$ cat src/rtl/serial_adder_ctrl.sv
// serial_adder_ctrl: a bit-serial adder with a valid/ready request port and a
// valid/ready result port. One full_adder processes one operand bit per
// cycle, LSB first.
// Optional feature macro: SERIAL_ADDER_SUB_EN. It adds the i_sub port. When
// i_sub is 1, the block computes A-B, and o_carry=1 means no borrow.

module full_adder (
  input  logic i_a,
  input  logic i_b,
  input  logic i_c,
  output logic o_s,
  output logic o_c
);
  assign o_s = i_a ^ i_b ^ i_c;
  assign o_c = (i_a & i_b) | (i_c & (i_a ^ i_b));
endmodule

// State table
//   S_IDLE | waiting for a request; o_ready high
//   S_RUN  | one operand bit per cycle through the full adder
//   S_DONE | result presented with o_valid; waits for i_ready
module serial_adder_ctrl #(
  parameter int WIDTH = 8
) (
  input  logic             i_clk,
  input  logic             i_rst,
  input  logic             i_valid,
  output logic             o_ready,
  input  logic [WIDTH-1:0] i_bit1,
  input  logic [WIDTH-1:0] i_bit2,
  input  logic             i_cin,
`ifdef SERIAL_ADDER_SUB_EN
  input  logic             i_sub,
`endif
  output logic             o_valid,
  input  logic             i_ready,
  output logic [WIDTH-1:0] o_sum,
  output logic             o_carry,
  output logic             o_busy
);

  localparam int CW = (WIDTH > 1) ? $clog2(WIDTH) : 1;
  localparam logic [CW-1:0] LAST = CW'(WIDTH - 1);

  typedef enum logic [1:0] {
    S_IDLE = 2'd0,
    S_RUN  = 2'd1,
    S_DONE = 2'd2
  } state_t;

  state_t           r_state;
  state_t           w_next;
  logic             w_accept;
  logic             w_step;

  logic [WIDTH-1:0] r_a;
  logic [WIDTH-1:0] r_b;
  logic [WIDTH-1:0] r_sum;
  logic             r_carry;
  logic [CW-1:0]    r_cnt;
  logic             r_sub;

  logic             w_sub_in;
  logic             w_cin_load;
  logic             w_b_bit;
  logic             w_fa_s;
  logic             w_fa_c;
  logic [WIDTH-1:0] w_sum_shift;

`ifdef SERIAL_ADDER_SUB_EN
  assign w_sub_in = i_sub;
`else
  assign w_sub_in = 1'b0;
`endif

  // Subtraction is A + ~B + 1, so the carry-in is forced to 1.
  assign w_cin_load = w_sub_in ? 1'b1 : i_cin;
  assign w_b_bit    = r_b[0] ^ r_sub;

  full_adder u_fa (
    .i_a (r_a[0]),
    .i_b (w_b_bit),
    .i_c (r_carry),
    .o_s (w_fa_s),
    .o_c (w_fa_c)
  );

  // Each new sum bit enters at the MSB, so after WIDTH steps bit 0 is at the LSB.
  assign w_sum_shift = (r_sum >> 1) | (WIDTH'(w_fa_s) << (WIDTH - 1));

  // State register
  always_ff @(posedge i_clk or posedge i_rst) begin
    if (i_rst) r_state <= S_IDLE;
    else       r_state <= w_next;
  end

  // Next-state and handshake outputs
  always_comb begin
    w_next   = r_state;
    w_accept = 1'b0;
    w_step   = 1'b0;
    o_ready  = 1'b0;
    o_valid  = 1'b0;
    o_busy   = 1'b0;
    case (r_state)
      S_IDLE: begin
        o_ready = 1'b1;
        if (i_valid) begin
          w_accept = 1'b1;
          w_next   = S_RUN;
        end
      end
      S_RUN: begin
        o_busy = 1'b1;
        w_step = 1'b1;
        if (r_cnt == LAST) w_next = S_DONE;
      end
      S_DONE: begin
        o_busy  = 1'b1;
        o_valid = 1'b1;
        if (i_ready) w_next = S_IDLE;
      end
      default: w_next = S_IDLE;
    endcase
  end

  // Operand capture on accept, then one bit per RUN cycle
  always_ff @(posedge i_clk or posedge i_rst) begin
    if (i_rst) begin
      r_a     <= '0;
      r_b     <= '0;
      r_sum   <= '0;
      r_carry <= 1'b0;
      r_cnt   <= '0;
      r_sub   <= 1'b0;
    end else if (w_accept) begin
      r_a     <= i_bit1;
      r_b     <= i_bit2;
      r_carry <= w_cin_load;
      r_cnt   <= '0;
      r_sub   <= w_sub_in;
    end else if (w_step) begin
      r_a     <= r_a >> 1;
      r_b     <= r_b >> 1;
      r_sum   <= w_sum_shift;
      r_carry <= w_fa_c;
      r_cnt   <= r_cnt + CW'(1);
    end
  end

  assign o_sum   = r_sum;
  assign o_carry = r_carry;

endmodule
$ cat config.mk
export PLATFORM = asap7
export DESIGN_NAME = serial_adder_ctrl
export DESIGN_NICKNAME = d
export VERILOG_FILES = /design/src/rtl/serial_adder_ctrl.sv
export SDC_FILE = /design/constraint.sdc
export NUM_CORES = 1
export LEC_CHECK = 0
export BUFFER_PORTS_ARGS = -buffer_cell BUFx2_ASAP7_75t_R
export CORE_UTILIZATION = 37
export CORNER = WC
export DETAILED_ROUTE_END_ITERATION = 8
export GPL_ROUTABILITY_DRIVEN = 0
export HOLD_SLACK_MARGIN = 10.0
export PLACE_DENSITY = 0.58
export SYNTH_ARGS = -nofsm -noshare
export SYNTH_HDL_FRONTEND = slang
export SYNTH_HIERARCHICAL = 1
export SYNTH_MINIMUM_KEEP_SIZE = 0
export SYNTH_SLANG_ARGS = --single-unit
$ cat constraint.sdc
# times in ps, capacitances in fF
create_clock -name i_clk -period 335 [get_ports i_clk]
set_input_delay 33.5 -clock i_clk [delete_from_list [all_inputs] [get_ports i_clk]]
set_output_delay 33.5 -clock i_clk [all_outputs]
set_load 2 [all_outputs]
$ cat asap7_excerpts/config.mk
# Some lines of asap7/config.mk
# The design's config.mk overrides what is set with ?=.
export DONT_USE_CELLS          = *x1p*_ASAP7* *xp*_ASAP7*
export DONT_USE_CELLS          += SDF* ICG*
export PLACE_DENSITY ?= 0.60
export MIN_ROUTING_LAYER       ?= M2
export MIN_CLK_ROUTING_LAYER   ?= M4
export MAX_ROUTING_LAYER       ?= M7
$ cat asap7_excerpts/tech.lef
# Some lines of asap7/lef/asap7_tech_1x_201209.lef
LAYER M2
  TYPE ROUTING ;
  DIRECTION HORIZONTAL ;
  WIDTH 0.018 ;
  PITCH 0.045 0.036 ;
END M2
LAYER M3
  TYPE ROUTING ;
  DIRECTION VERTICAL ;
  PITCH 0.036 ;
  WIDTH 0.018 ;
END M3
LAYER M4
  TYPE ROUTING ;
  DIRECTION HORIZONTAL ;
  PITCH 0.048 ;
  WIDTH 0.024 ;
END M4
LAYER M5
  TYPE ROUTING ;
  DIRECTION VERTICAL ;
  PITCH 0.048 ;
  WIDTH 0.024 ;
END M5
LAYER M6
  TYPE ROUTING ;
  DIRECTION HORIZONTAL ;
  PITCH 0.064 ;
  WIDTH 0.032 ;
END M6
LAYER M7
  TYPE ROUTING ;
  DIRECTION VERTICAL ;
  PITCH 0.064 ;
  WIDTH 0.032 ;
  TYPE ROUTING ;
  DIRECTION VERTICAL ;
END M7
# Some lines of asap7/lef/asap7sc7p5t_28_R_1x_220121a.lef
SITE asap7sc7p5t
  CLASS CORE ;
  SIZE 0.054 BY 0.270 ;
END asap7sc7p5t
$ cat asap7_excerpts/setRC.tcl
# Some lines of asap7/setRC.tcl
# Resistance in kohm and capacitance in fF, per um of wire. Final timing uses extracted values instead.
set_layer_rc -layer M2 -resistance 4.62311E-02 -capacitance 1.84542E-01
set_layer_rc -layer M3 -resistance 3.63251E-02 -capacitance 1.53955E-01
set_layer_rc -layer M4 -resistance 2.03083E-02 -capacitance 1.89434E-01
set_layer_rc -layer M5 -resistance 1.93005E-02 -capacitance 1.71593E-01
set_layer_rc -layer M6 -resistance 1.18619E-02 -capacitance 1.76146E-01
set_layer_rc -layer M7 -resistance 1.25311E-02 -capacitance 1.47030E-01
set_wire_rc -signal -resistance 3.23151E-02 -capacitance 1.73323E-01
set_wire_rc -clock -resistance 5.13971E-02 -capacitance 1.44549E-01
$ cat asap7_excerpts/cells.lib
/* Excerpt of the cell library that the flow read, with its values unchanged. Cells: for some kinds
   of gate, the type with the most instances after synthesis of run 1. It also covers part of the
   worst setup path after layout of run 1. Some of that path's arcs have their delay table, with
   only the index points near the path's slews and loads. Units and nominal conditions, the same in
   each file, are given once. Other cells, attributes and tables are omitted. */
/* asap7/lib/NLDM/asap7sc7p5t_AO_RVT_SS_nldm_211120.lib.gz */
library (asap7sc7p5t_AO_RVT_SS_nldm_211120) {
  delay_model : table_lookup;
  capacitive_load_unit (1,ff);
  leakage_power_unit : "1pW";
  time_unit : "1ps";
  voltage_unit : "1V";
  input_threshold_pct_fall : 50;
  input_threshold_pct_rise : 50;
  nom_temperature : 100;
  nom_voltage : 0.63;
  output_threshold_pct_fall : 50;
  output_threshold_pct_rise : 50;
  slew_lower_threshold_pct_fall : 10;
  slew_lower_threshold_pct_rise : 10;
  slew_upper_threshold_pct_fall : 90;
  slew_upper_threshold_pct_rise : 90;
  operating_conditions (PVT_0P63V_100C) {
    process : 1;
    temperature : 100;
    voltage : 0.63;
  }
  cell (AO222x2_ASAP7_75t_R) {
    area : 0.17496;
    leakage_power () {
      value : 2685.17;
    }
    pin (Y) {
      direction : output;
      function : "(A1 * A2) + (B1 * B2) + (C1 * C2)";
      max_capacitance : 92.16;
    }
    pin (A1) {
      direction : input;
      capacitance : 0.505873;
    }
    pin (A2) {
      direction : input;
      capacitance : 0.476042;
    }
    pin (B1) {
      direction : input;
      capacitance : 0.502801;
    }
    pin (B2) {
      direction : input;
      capacitance : 0.460242;
    }
    pin (C1) {
      direction : input;
      capacitance : 0.547447;
    }
    pin (C2) {
      direction : input;
      capacitance : 0.504078;
    }
  }
}
/* asap7/lib/NLDM/asap7sc7p5t_INVBUF_RVT_SS_nldm_220122.lib.gz */
library (asap7sc7p5t_INVBUF_RVT_SS_nldm_211120) {
  lu_table_template (delay_template_7x7_x1) {
    variable_1 : input_net_transition;
    variable_2 : total_output_net_capacitance;
  }
  cell (BUFx3_ASAP7_75t_R) {
    area : 0.08748;
    pin (Y) {
      direction : output;
      function : "A";
      max_capacitance : 92.16;
      timing () {
        related_pin : "A";
        timing_sense : positive_unate;
        timing_type : combinational;
        cell_fall (delay_template_7x7_x1) {
          index_1 ("10, 20");
          index_2 ("1.44, 2.88, 5.76");
          values ( \
            "26.432, 29.8185, 35.4588", \
            "30.0864, 33.4763, 39.1304" \
          );
        }
      }
    }
    pin (A) {
      direction : input;
      capacitance : 0.587707;
    }
  }
  cell (INVx1_ASAP7_75t_R) {
    area : 0.04374;
    leakage_power () {
      value : 707.158;
    }
    pin (Y) {
      direction : output;
      function : "!A";
      max_capacitance : 46.08;
    }
    pin (A) {
      direction : input;
      capacitance : 0.578766;
    }
  }
}
/* asap7/lib/NLDM/asap7sc7p5t_SEQ_RVT_SS_nldm_220123.lib */
library (asap7sc7p5t_SEQ_RVT_SS_nldm_220123) {
  lu_table_template (delay_template_7x7) {
    variable_1 : input_net_transition;
    variable_2 : total_output_net_capacitance;
  }
  cell (DFFASRHQNx1_ASAP7_75t_R) {
    area : 0.37908;
    leakage_power () {
      value : 4004.39;
    }
    pin (QN) {
      direction : output;
      function : "IQN";
      max_capacitance : 46.08;
      timing () {
        related_pin : "CLK";
        timing_sense : non_unate;
        timing_type : rising_edge;
        cell_fall (delay_template_7x7) {
          index_1 ("40, 80");
          index_2 ("2.88, 5.76, 11.52");
          values ( \
            "116.347, 136.878, 169.595", \
            "127.4, 147.952, 180.674" \
          );
        }
      }
    }
    pin (CLK) {
      direction : input;
      capacitance : 0.433982;
    }
    pin (D) {
      direction : input;
      capacitance : 0.527811;
    }
    pin (RESETN) {
      direction : input;
      capacitance : 0.704025;
    }
    pin (SETN) {
      direction : input;
      capacitance : 1.02641;
    }
    ff (IQN,IQNN) {
      clear : "!SETN";
      clocked_on : "CLK";
      next_state : "!D";
      preset : "!RESETN";
    }
  }
}
/* asap7/lib/NLDM/asap7sc7p5t_SIMPLE_RVT_SS_nldm_211120.lib.gz */
library (asap7sc7p5t_SIMPLE_RVT_SS_nldm_211120) {
  lu_table_template (delay_template_7x7_x1) {
    variable_1 : input_net_transition;
    variable_2 : total_output_net_capacitance;
  }
  cell (NAND2x1_ASAP7_75t_R) {
    area : 0.08748;
    pin (Y) {
      direction : output;
      function : "(!A) + (!B)";
      max_capacitance : 46.08;
      timing () {
        related_pin : "B";
        timing_sense : negative_unate;
        timing_type : combinational;
        cell_fall (delay_template_7x7_x1) {
          index_1 ("20, 40");
          index_2 ("0.72, 1.44");
          values ( \
            "13.6523, 17.3212", \
            "17.6222, 22.6604" \
          );
        }
      }
    }
    pin (A) {
      direction : input;
      capacitance : 0.924899;
    }
    pin (B) {
      direction : input;
      capacitance : 0.924444;
    }
  }
  cell (NAND2x2_ASAP7_75t_R) {
    area : 0.1458;
    pin (Y) {
      direction : output;
      function : "(!A) + (!B)";
      max_capacitance : 92.16;
      timing () {
        related_pin : "A";
        timing_sense : negative_unate;
        timing_type : combinational;
        cell_rise (delay_template_7x7_x1) {
          index_1 ("5, 10, 20");
          index_2 ("1.44, 2.88, 5.76");
          values ( \
            "14.9788, 19.7408, 29.1277", \
            "16.5753, 21.4107, 30.8339", \
            "20.1572, 24.9434, 34.3372" \
          );
        }
      }
    }
    pin (A) {
      direction : input;
      capacitance : 1.79122;
    }
    pin (B) {
      direction : input;
      capacitance : 1.91095;
    }
  }
}
The excerpt's cells in the synthesized netlist of run 1

Cells by type:

| cell type                     | number | area (um^2) |
|---|---|---|
| DFFASRHQNx1                   | 30     | 11.372 |
| INVx1                         | 29     | 1.268 |
| AO222x2                       | 15     | 2.624 |
| NAND2x1                       | 4      | 0.350 |
| BUFx3                         | 2      | 0.175 |
| types not in the excerpt (18) | 47     | 5.059 |
| total                         | 127    | 20.849 |

Slew, load and delay along the final worst setup path of run 1

With extracted wires. A load is pins plus wire; the timer also models wire resistance, so a delay can differ from the table's value at that load.

Path type: reg-to-output
Launch clock arrival: 71.3 ps

Arc by arc:

| cell type   | timing arc | edges        | wire delay to the input (ps) | input transition (ps) | fanout | output load (fF) | cell delay (ps) | arrival at the output (ps) |
|---|---|---|---|---|---|---|---|---|
| DFFASRHQNx1 | CLK -> QN  | rise -> fall | 0.0                          | 41.0                  | 4      | 3.73             | 122.5           | 193.8 |
| BUFx6f      | A -> Y     | fall -> fall | 0.3                          | 69.9                  | 3      | 3.00             | 43.3            | 237.5 |
| NAND2x2     | A -> Y     | fall -> rise | 0.3                          | 14.9                  | 3      | 2.20             | 20.8            | 258.7 |
| NAND2x1     | B -> Y     | rise -> fall | 0.2                          | 28.0                  | 1      | 0.68             | 15.0            | 273.9 |
| BUFx3       | A -> Y     | fall -> fall | 0.1                          | 15.5                  | 1      | 2.10             | 29.9            | 303.9 |

Arrival time: 304.0 ps
Required time: 301.5 ps
Slack: -2.5 ps

==> summary.txt, run 1 <==
Synthesis
  – YS warnings: 33
  – Post-Syn Area per Cell: 0.164 µm²
  – Ys flop type: DFFASRHQNx1
  – #FFs+latches synth: 30
  – Top post-synthesis cells by area: DFFASRHQNx1 (55%), AO222x2 (13%), OA21x2 (6.4%)
  – Share of flip-flops with an asynchronous set or reset: 1.00
  – Most frequent cell after synthesis: DFFASRHQNx1
  – Yosys cell types: 23
  – Synth area leader: DFFASRHQNx1
  – Post-Syn Instances: approximately 130
  – Post-synthesis sequential area ratio: 0.545
  – Synth top area share: 0.545
  – Synth top cells by count: DFFASRHQNx1 (30), INVx1 (29), AO222x2 (15)
  – Syn Std Cell Area: 20.8 µm²

Routing
  – Iter 0 DRT Violations: between 40 and 50
  – Via count: 1560
  – WL final: ~390 µm
  – Final ANT Viol Nets: 0
  – Number of vias per cell: 5.65
  – DR pass1 iterations: 2
  – Residual DRC: 0
  – WL per Instance: ~1.4 µm

Timing
  – Max Fclk: 2960 MHz
  – Unrepaired setup endpoints after global routing: true
  – Final period util: 1.01
  – Setup Skew: 6.22 ps
  – # setup viols final: 2
  – Final setup margin: -2.54 ps
  – Worst-Margin Slew: about 200 ps
  – Max Slew Vio Count: 0
  – Clock period minus worst slack: 338 ps
  – Worst hold margin: between 15 and 20 ps
  – Slew headroom: 0.375
  – Count of final hold-check violations: 0

Power and ir drop
  – Maximum vdd drop: between 0.003 and 0.004 V
  – Seq pwr share: 0.345
  – Net Sw Power: between 0.1 and 0.15 mW
  – Sw frac: 0.345
  – Combinational fraction of design power: 0.517
  – Int Pwr: around 0.28 mW
  – Leakage: roughly 280 nW
  – Pwr Density: around 15000 mW/mm²
  – Clock network fraction of total power: 0.138

Clocking
  – Clock tree from TritonCTS: done
  – Root buffer cell: BUFx2
  – Register clock-pin slew on the reported worst setup and hold paths: ~40 ps
  – Cts bufs inserted: 5
  – Clock Latency Late Sink: between 70 and 80 ps
  – Max Root-Sink Buffers: 2
  – H-tree levels: 2
  – Clk sink count: 30

Critical path
  – Worst r2r src: r_state[0]
  – Worst path bufs/invs: 2
  – Crit-path max FO: 4
  – Max incr delay on CP: around 120 ps
  – Crit. End Element: output pin
  – Worst setup path class: flip-flop to output pin
  – Worst Setup SP: r_state[0]
  – Crit-path slowest cell: DFFASRHQNx1
  – Critical Path AT: a little over 300 ps
  – Critical path required time: 302 ps
  – Startpoint types: flip-flop
  – Crit-path cells: BUFx6f -> NAND2x2 -> NAND2x1 -> BUFx3
  – Cell family with most CP delay: flip-flops

Layout
  – Final #Nets: around 240
  – Final core utilization: 0.532
  – ANT cells: 0
  – Share of layout cells above drive strength 1: 0.509
  – # fillers: just over 300
  – Layout area overhead: 38.7%

Floorplanning
  – I/O pin count: 33
  – Die Ht: ~9.5 µm
  – Core Area: roughly 54 µm²
  – Die Area: around 90 µm²
  – Overall die width: approximately 9.5 µm
  – Starting Density: 0.384
  – Row count: 27

GRT
  – Grt ovf: 0
  – Number of global-route vias before repair: 1543
  – First-pass GRT wire length: between 600 and 700 µm
  – Largest net degree at the start of global routing: 31
  – GRT Total Usage: 0.0550

Hold path
  – Worst hold path class: input port to flip-flop
  – HP Start: i_valid

Place
  – PortBufs: 32
  – DP HPWL: 269 µm

Status
  – Status: complete, but fails checks
  – Violated checks: negative setup slack

Flow run
  – MaxCap Viol Count: 0
power groups by stage:
stage               combinational (mW)  sequential [mW]  clock (mW)
global placement                 0.193            0.150           0
detailed placement               0.195            0.151           0
floorplan                        0.177            0.144           0
finish                           0.221            0.147      0.0590
global route                     0.231            0.149      0.0629
CTS                              0.214            0.147      0.0606
metrics by stage:
stage	setup TNS, ps	power [mW]	setup WS, ps	instances	instance area (µm²)
floorplan	0	0.321	12.3	156	22.1
global placement	0	0.342	10.9	237	25.2
detailed placement	0	0.346	12.6	237	25.2
CTS	-9.95	0.422	-5.60	275	28.6
global route	-41.3	0.443	-16.2	276	28.9
finish	-4.16	0.428	-2.54	276	28.9
worst register-to-register path: stages, from the launching register on:
cell and delay, ps:
DFFASRHQNx1 123, INVx2 34, BUFx6f 34, OAI21x1 22
BUFx6f 40, AO222x2 71
sequential cells by signal, indices dropped and copies added, names as in the netlist:
signal / cells
r_b: 8
r_a: 8
r_state: 2
o_carry: 1
r_cnt: 3
o_sum: 8
final timing paths:
| check | end | slack (ps) | cells past startpoint |
|---|---|---|---|
| hold / removal | r_cnt[0] | 16 | 3 |
| setup reg to reg | r_b[3] | 9 | 5 |
| max in group asynchronous | r_state[1] | 255 | 3 |
| min in group asynchronous | o_carry | 26 | 3 |
| setup / recovery | o_busy | -3 | 4 |
| hold reg to reg | r_cnt[2] | 87 | 1 |
cell type report:
type,count,area (µm²),area share
Timing Repair Buffer,65,5.13,0.178
Clock buffer,8,0.816,0.0282
Multi-Input combinational cell,57,7.19,0.249
Tie cell,30,1.31,0.0454
Inverter,32,1.52,0.0524
Tap cell,54,1.57,0.0545
Sequential cell,30,11.4,0.393
kinds of logic after synthesis:
| family | count (synthesis) | synth area share |
|---|---|---|
| AOI/OAI and AO/OA | 35 | 0.226 |
| other | 1 | 0.00210 |
| buffers and inverters | 40 | 0.122 |
| adders and majority gates | 1 | 0.00979 |
| and+or+nand+nor | 20 | 0.0951 |
| DFF | 30 | 0.545 |
metal layers:
layer / vias up / wire, µm / GRT usage
M7: - / 0 / 0
M6: 0 / 0 / 0
M5: 0 / 20 / 0.0245
M4: 28 / 22 / 0.0248
M3: 64 / 202 / 0.113
M2: 877 / 146 / 0.108
M1: 591 / - / -
cells in the final DEF, fill, tap and decap left out, drive strengths merged:
cell type / netlist / routed
OA21: 13 / 13
AO222: 15 / 15
OAI21: 3 / 3
TIEHI: 1 / 30
NAND2: 4 / 4
INV: 32 / 32
NOR3: 2 / 2
AND3: 1 / 1
OAI22: 1 / 1
AND2: 2 / 3
BUF: 8 / 73
NOR2: 1 / 1
OR4: 1 / 1
AO21: 3 / 3
OR3: 9 / 9
DFFASRHQN: 30 / 30
FA: 1 / 1
what timing repair did:
| action | in CTS | in global routing |
|---|---|---|
| setup buffers | 7 | 0 |
| resized for setup | 8 | 6 |
| cloned | 0 | 1 |
| hold endpoints to repair | 48 | 0 |
| hold buffers | 23 | 0 |
| pin swaps | 1 | 2 |
| setup endpoints to repair | 3 | 20 |
(Power assumes the default switching activity.)
==> run 2, diff against run 1 <==
--- a/config.mk
+++ b/config.mk
@@ -11,7 +11,7 @@
 export DETAILED_ROUTE_END_ITERATION = 8
 export GPL_ROUTABILITY_DRIVEN = 0
 export HOLD_SLACK_MARGIN = 10.0
-export PLACE_DENSITY = 0.58
+export REMOVE_ABC_BUFFERS = 1
 export SYNTH_ARGS = -nofsm -noshare
 export SYNTH_HDL_FRONTEND = slang
 export SYNTH_HIERARCHICAL = 1
==> summary.txt, run 2 (synthesis gave the netlist of run 1 again) <==
GRT
  – Grt ovf: 0
  – GRT M4 Usage: 0.0239
  – GR peak layer: M3
  – GRT Total Usage: 0.0552
  – Number of global-route vias before repair: 1578
  – M2 Use GR: 0.101
  – Largest net degree at the start of global routing: 31
  – First-pass GRT wire length: between 600 and 700 µm
  – M3 GRT Util: 0.121

Hold path
  – Worst hold path class: input port to flip-flop
  – HP Start: i_valid

Clocking
  – H-tree levels: 2
  – Clk sink count: 30
  – Root buffer cell: BUFx2
  – Clock Latency Late Sink: ~73 ps
  – Max Root-Sink Buffers: 2
  – Register clock-pin slew on the reported worst setup and hold paths: roughly 43 ps
  – Cts bufs inserted: 5
  – Clock tree from TritonCTS: done

Floorplanning
  – Core Area: approximately 54 µm²
  – Die Area: about 90 µm²
  – Overall die width: around 9.5 µm
  – I/O pin count: 33
  – Row count: 27
  – Starting Density: 0.384
  – Die Ht: roughly 9.5 µm

Status
  – Status: complete, but fails checks
  – Violated checks: negative setup slack

Critical path
  – Worst Setup SP: r_state[0]
  – Crit-path cells: BUFx3 -> NAND2x2 -> NAND2x1 -> BUFx3
  – Cell family with most CP delay: flip-flops
  – Critical Path AT: about 310 ps
  – FF-to-FF setup slack: around 10 ps
  – Critical path required time: about 300 ps
  – Worst path bufs/invs: 2
  – Worst setup path class: flip-flop to output pin
  – Crit-path slowest cell: DFFASRHQNx1
  – Startpoint types: flip-flop
  – Worst r2r src: r_state[0]
  – Max incr delay on CP: approximately 120 ps
  – CP most frequent cell: BUFx3
  – Crit. End Element: output pin
  – Crit-path max FO: 4

Routing
  – Residual DRC: 0
  – Routed wl M3: ~200 µm
  – DR pass1 iterations: 2
  – Via count: between 1500 and 2000
  – Final ANT Viol Nets: 0
  – WL final: approximately 380 µm
  – Iter 0 DRT Violations: 31
  – WL per Instance: around 1.4 µm
  – Number of vias per cell: 5.56
  – WL M2: approximately 130 µm
  – M4 Routed Length: 27 µm

Layout
  – Most common cell after layout, fill and taps aside: BUFx2
  – Layout area overhead: 39.7%
  – Final #Nets: ~250
  – Share of layout cells above drive strength 1: 0.518
  – ANT cells: 0
  – Final core utilization: 0.536
  – Most frequent cells in the layout: BUFx2 (64), DFFASRHQNx1 (30), TIEHIx1 (30), INVx1 (25), AO222x2 (15)

Timing
  – Slew headroom: 0.369
  – Worst hold margin: between 15 and 20 ps
  – Clock period minus worst slack: around 340 ps
  – # setup viols final: 2
  – Final period util: 1.02
  – Final setup margin: -5.67 ps
  – Unrepaired setup endpoints after global routing: true
  – Max Slew Vio Count: 0
  – Setup Skew: about 6.2 ps
  – Max Fclk: slightly below 3000 MHz
  – Count of final hold-check violations: 0
  – Worst-Margin Slew: approximately 200 ps

Place
  – PortBufs: 32
  – DP HPWL: around 280 µm
  – Worst slack, placed: about 12 ps

Power and ir drop
  – Maximum vdd drop: 0.00347 V
  – Pwr Density: 14800 mW/mm²
  – Leakage: 280 nW

Flow run
  – MaxCap Viol Count: 0
[run 2: area by class of cell]
cell class | count | area, µm²
Clock buffer | 8 | 0.816
Fill cell | 290 | 25.2
Inverter | 32 | 1.53
Multi-Input combinational cell | 56 | 7.17
Sequential cell | 30 | 11.4
Tap cell | 54 | 1.57
Tie cell | 30 | 1.31
Timing Repair Buffer | 68 | 5.34
[run 2: worst paths after layout]
check                      depth (start not counted)        to
max in group asynchronous                          3    r_a[5]
min                                                3  r_cnt[0]
min reg2reg                                        1  r_cnt[2]
min in group asynchronous                          3  o_sum[0]
max reg2reg                                        5    r_a[3]
max                                                4    o_busy
[run 2: metal layers]
layer  vias up  share of wire
M6           0              0
M4          28          0.071
M2         853           0.34
M5           0          0.047
M7           -              0
M1         594              -
M3          70           0.53
[run 2: through the flow]
stage	power (mW)	cells	area (µm²)	setup TNS, ps
finish	0.431	278	29.1	-10.3
global route	0.447	278	29.1	-41.5
CTS	0.427	276	28.7	-18.7
detailed placement	0.356	240	25.6	0
global placement	0.351	240	25.6	0
floorplan	0.306	148	21.1	-166
[run 2: worst min-delay path, cell delays in order]
cell and delay [ps]:
BUFx2 26, OAI21x1 21, OA21x2 38
[run 2: repair_timing]
item / CTS / global route
gates resized for setup: 8 / 8
setup buffers: 5 / 2
hold endpoints to repair: 48 / 0
gates cloned: 0 / 0
hold buffers: 23 / 0
setup endpoints to repair: 3 / 21
pin swaps: 1 / 2
[run 2: power by group]
group          switching [mW]  internal (mW)  total (mW)  leakage (nW)
clock                  0.0270         0.0317      0.0586          13.2
sequential             0.0174          0.129       0.147          68.2
combinational           0.104          0.122       0.226           199
==> run 3, diff against run 2 <==
--- a/config.mk
+++ b/config.mk
@@ -6,6 +6,7 @@
 export NUM_CORES = 1
 export LEC_CHECK = 0
 export BUFFER_PORTS_ARGS = -buffer_cell BUFx2_ASAP7_75t_R
+export CORE_MARGIN = 1.2
 export CORE_UTILIZATION = 37
 export CORNER = WC
 export DETAILED_ROUTE_END_ITERATION = 8
==> summary.txt, run 3 (synthesis gave the netlist of run 1 again) <==
Status
  – Status: complete, but fails checks
  – Violated checks: negative setup slack

Routing
  – DR pass1 iterations: 3
  – Number of vias per cell: between 5 and 6
  – WL per Instance: approximately 1.5 µm
  – WL final: a little over 400 µm
  – Iter 0 DRT Violations: 37
  – Residual DRC: 0
  – Via count: around 1600
  – Final ANT Viol Nets: 0

Critical path
  – Crit-path slowest cell: DFFASRHQNx1
  – Crit. End Element: output pin
  – Worst path bufs/invs: 2
  – Worst setup path class: flip-flop to output pin
  – FF-to-FF setup slack: roughly 1.2 ps
  – Max incr delay on CP: around 120 ps
  – Startpoint types: flip-flop
  – Critical Path AT: roughly 310 ps
  – Worst r2r src: r_state[0]
  – Crit-path max FO: 4
  – Cell family with most CP delay: flip-flops
  – Crit-path cells: BUFx3 -> NAND2x2 -> NAND2x1 -> BUFx3
  – CP most frequent cell: BUFx3
  – Critical path required time: ~300 ps
  – Worst Setup SP: r_state[0]

Floorplanning
  – Starting Density: 0.384
  – I/O pin count: 33
  – Die Ht: roughly 9.9 µm
  – Row count: 27
  – Die Area: approximately 98 µm²
  – Core Area: around 54 µm²
  – Overall die width: between 9 and 10 µm

Clocking
  – Cts bufs inserted: 5
  – Register clock-pin slew on the reported worst setup and hold paths: 47 ps
  – Clock tree from TritonCTS: done
  – Root buffer cell: BUFx2
  – H-tree levels: 2
  – Clk sink count: 30
  – Clock Latency Late Sink: about 75 ps
  – Max Root-Sink Buffers: 2

Layout
  – Most frequent cells in the layout: BUFx2 (63), DFFASRHQNx1 (30), TIEHIx1 (30), INVx1 (26), AO222x2 (15)
  – Final core utilization: 0.541
  – Post-Layout Cell Count: around 280
  – Share of layout cells above drive strength 1: 0.520
  – ANT cells: 0
  – Final #Nets: between 200 and 250
  – Most common cell after layout, fill and taps aside: BUFx2
  – Layout area overhead: 40.8%

GRT
  – GRT Total Usage: 0.0518
  – GR peak layer: M2
  – First-pass GRT wire length: roughly 670 µm
  – Largest net degree at the start of global routing: 31
  – M3 GRT Util: 0.104
  – GRT M4 Usage: 0.0206
  – Grt ovf: 0
  – M2 Use GR: 0.104
  – Number of global-route vias before repair: 1553

Timing
  – Worst-Margin Slew: slightly below 200 ps
  – Setup Skew: just over 7 ps
  – Clock period minus worst slack: between 300 and 400 ps
  – Slew headroom: 0.380
  – Max Fclk: around 2900 MHz
  – Count of final hold-check violations: 0
  – Unrepaired setup endpoints after global routing: true
  – # setup viols final: 2
  – Max Slew Vio Count: 0
  – Final setup margin: -7.67 ps
  – Final period util: 1.02

Flow run
  – MaxCap Viol Count: 0

Power and ir drop
  – Net Sw Power: 0.152 mW
  – Combinational fraction of design power: 0.525
  – Maximum vdd drop: 0.00302 V
  – Pwr Density: 14900 mW/mm²
  – Int Pwr: about 0.29 mW
  – Seq pwr share: 0.336
  – Clock network fraction of total power: 0.139
  – Sw frac: 0.348
  – Leakage: 286 nW

Place
  – PortBufs: 32
  – Inst Count DP: roughly 240
  – DP HPWL: between 200 and 300 µm

Hold path
  – Worst hold path class: input port to flip-flop
  – HP Start: i_bit2[0]
==> run 3: cell types whose count changed in the layout (fill, tap and decap cells not counted), sizes merged <==
cell	previous run	this run
AND2	2	3
BUF	76	77
INV	32	33
==> run 3: area by class of cell <==
class / instances / area [µm²]
clock buffers: 7 / 0.773
clock inverters: 1 / 0.0729
fillers: 305 / 25.0
inverters: 32 / 1.52
multi-input cells: 57 / 7.35
flip-flops and latches: 30 / 11.4
well taps: 54 / 1.57
tie cells: 30 / 1.31
repair buffers: 70 / 5.39
==> run 3: metrics by stage <==
| step | cell area, µm² | setup TNS (ps) | total power [mW] | worst slack (ps) | hold slack (ps) |
|---|---|---|---|---|---|
| after floorplan | 21.1 | -166 | 0.306 | -21.1 | 24.5 |
| after global placement | 25.3 | 0 | 0.343 | 8.77 | 50.5 |
| after detailed placement | 25.3 | 0 | 0.348 | 10.5 | 51.3 |
| after CTS | 28.9 | -38.1 | 0.429 | -14.8 | 13.2 |
| after global routing | 29.4 | -72.6 | 0.455 | -21.9 | 12.4 |
| final | 29.4 | -14.2 | 0.438 | -7.67 | 18.7 |
==> run 3: routing by layer <==
layer | share of wire | wire (µm)
M2 | 0.37 | 152
M3 | 0.50 | 206
M4 | 0.061 | 25
M5 | 0.066 | 27
M6 | 0 | 0
M7 | 0 | 0
==> run 3: power by group through the flow <==
stage / logic, mW / registers (mW) / clock network [mW]
2_1_floorplan: 0.156 / 0.150 / 0
3_3_place_gp: 0.193 / 0.150 / 0
3_5_place_dp: 0.197 / 0.151 / 0
4_1_cts: 0.220 / 0.147 / 0.0617
5_1_grt: 0.241 / 0.149 / 0.0647
6_report: 0.230 / 0.147 / 0.0608
==> run 3: repair_timing <==
action	in CTS	in global routing
gates resized for setup	13	6
pin swaps	2	3
endpoints found under the setup margin	4	23
setup buffers	8	2
endpoints found under the hold margin	48	0
hold buffers	23	0
gates cloned	0	2
==> run 3: worst register-to-register path, stage delays in order (launching register included) <==
cell	delay [ps]
DFFASRHQNx1	120
BUFx2	47
BUFx2	30
AND3x4	54
NOR3x1	28
AO21x1	29
==> run 3: path summary, 6_finish.rpt <==
path,end,cells past startpoint
min in group asynchronous,o_sum[0],3
max reg2reg,r_b[7],5
min reg2reg,r_cnt[2],1
max,o_busy,4
max in group asynchronous,r_b[5],3
min,r_b[0],3
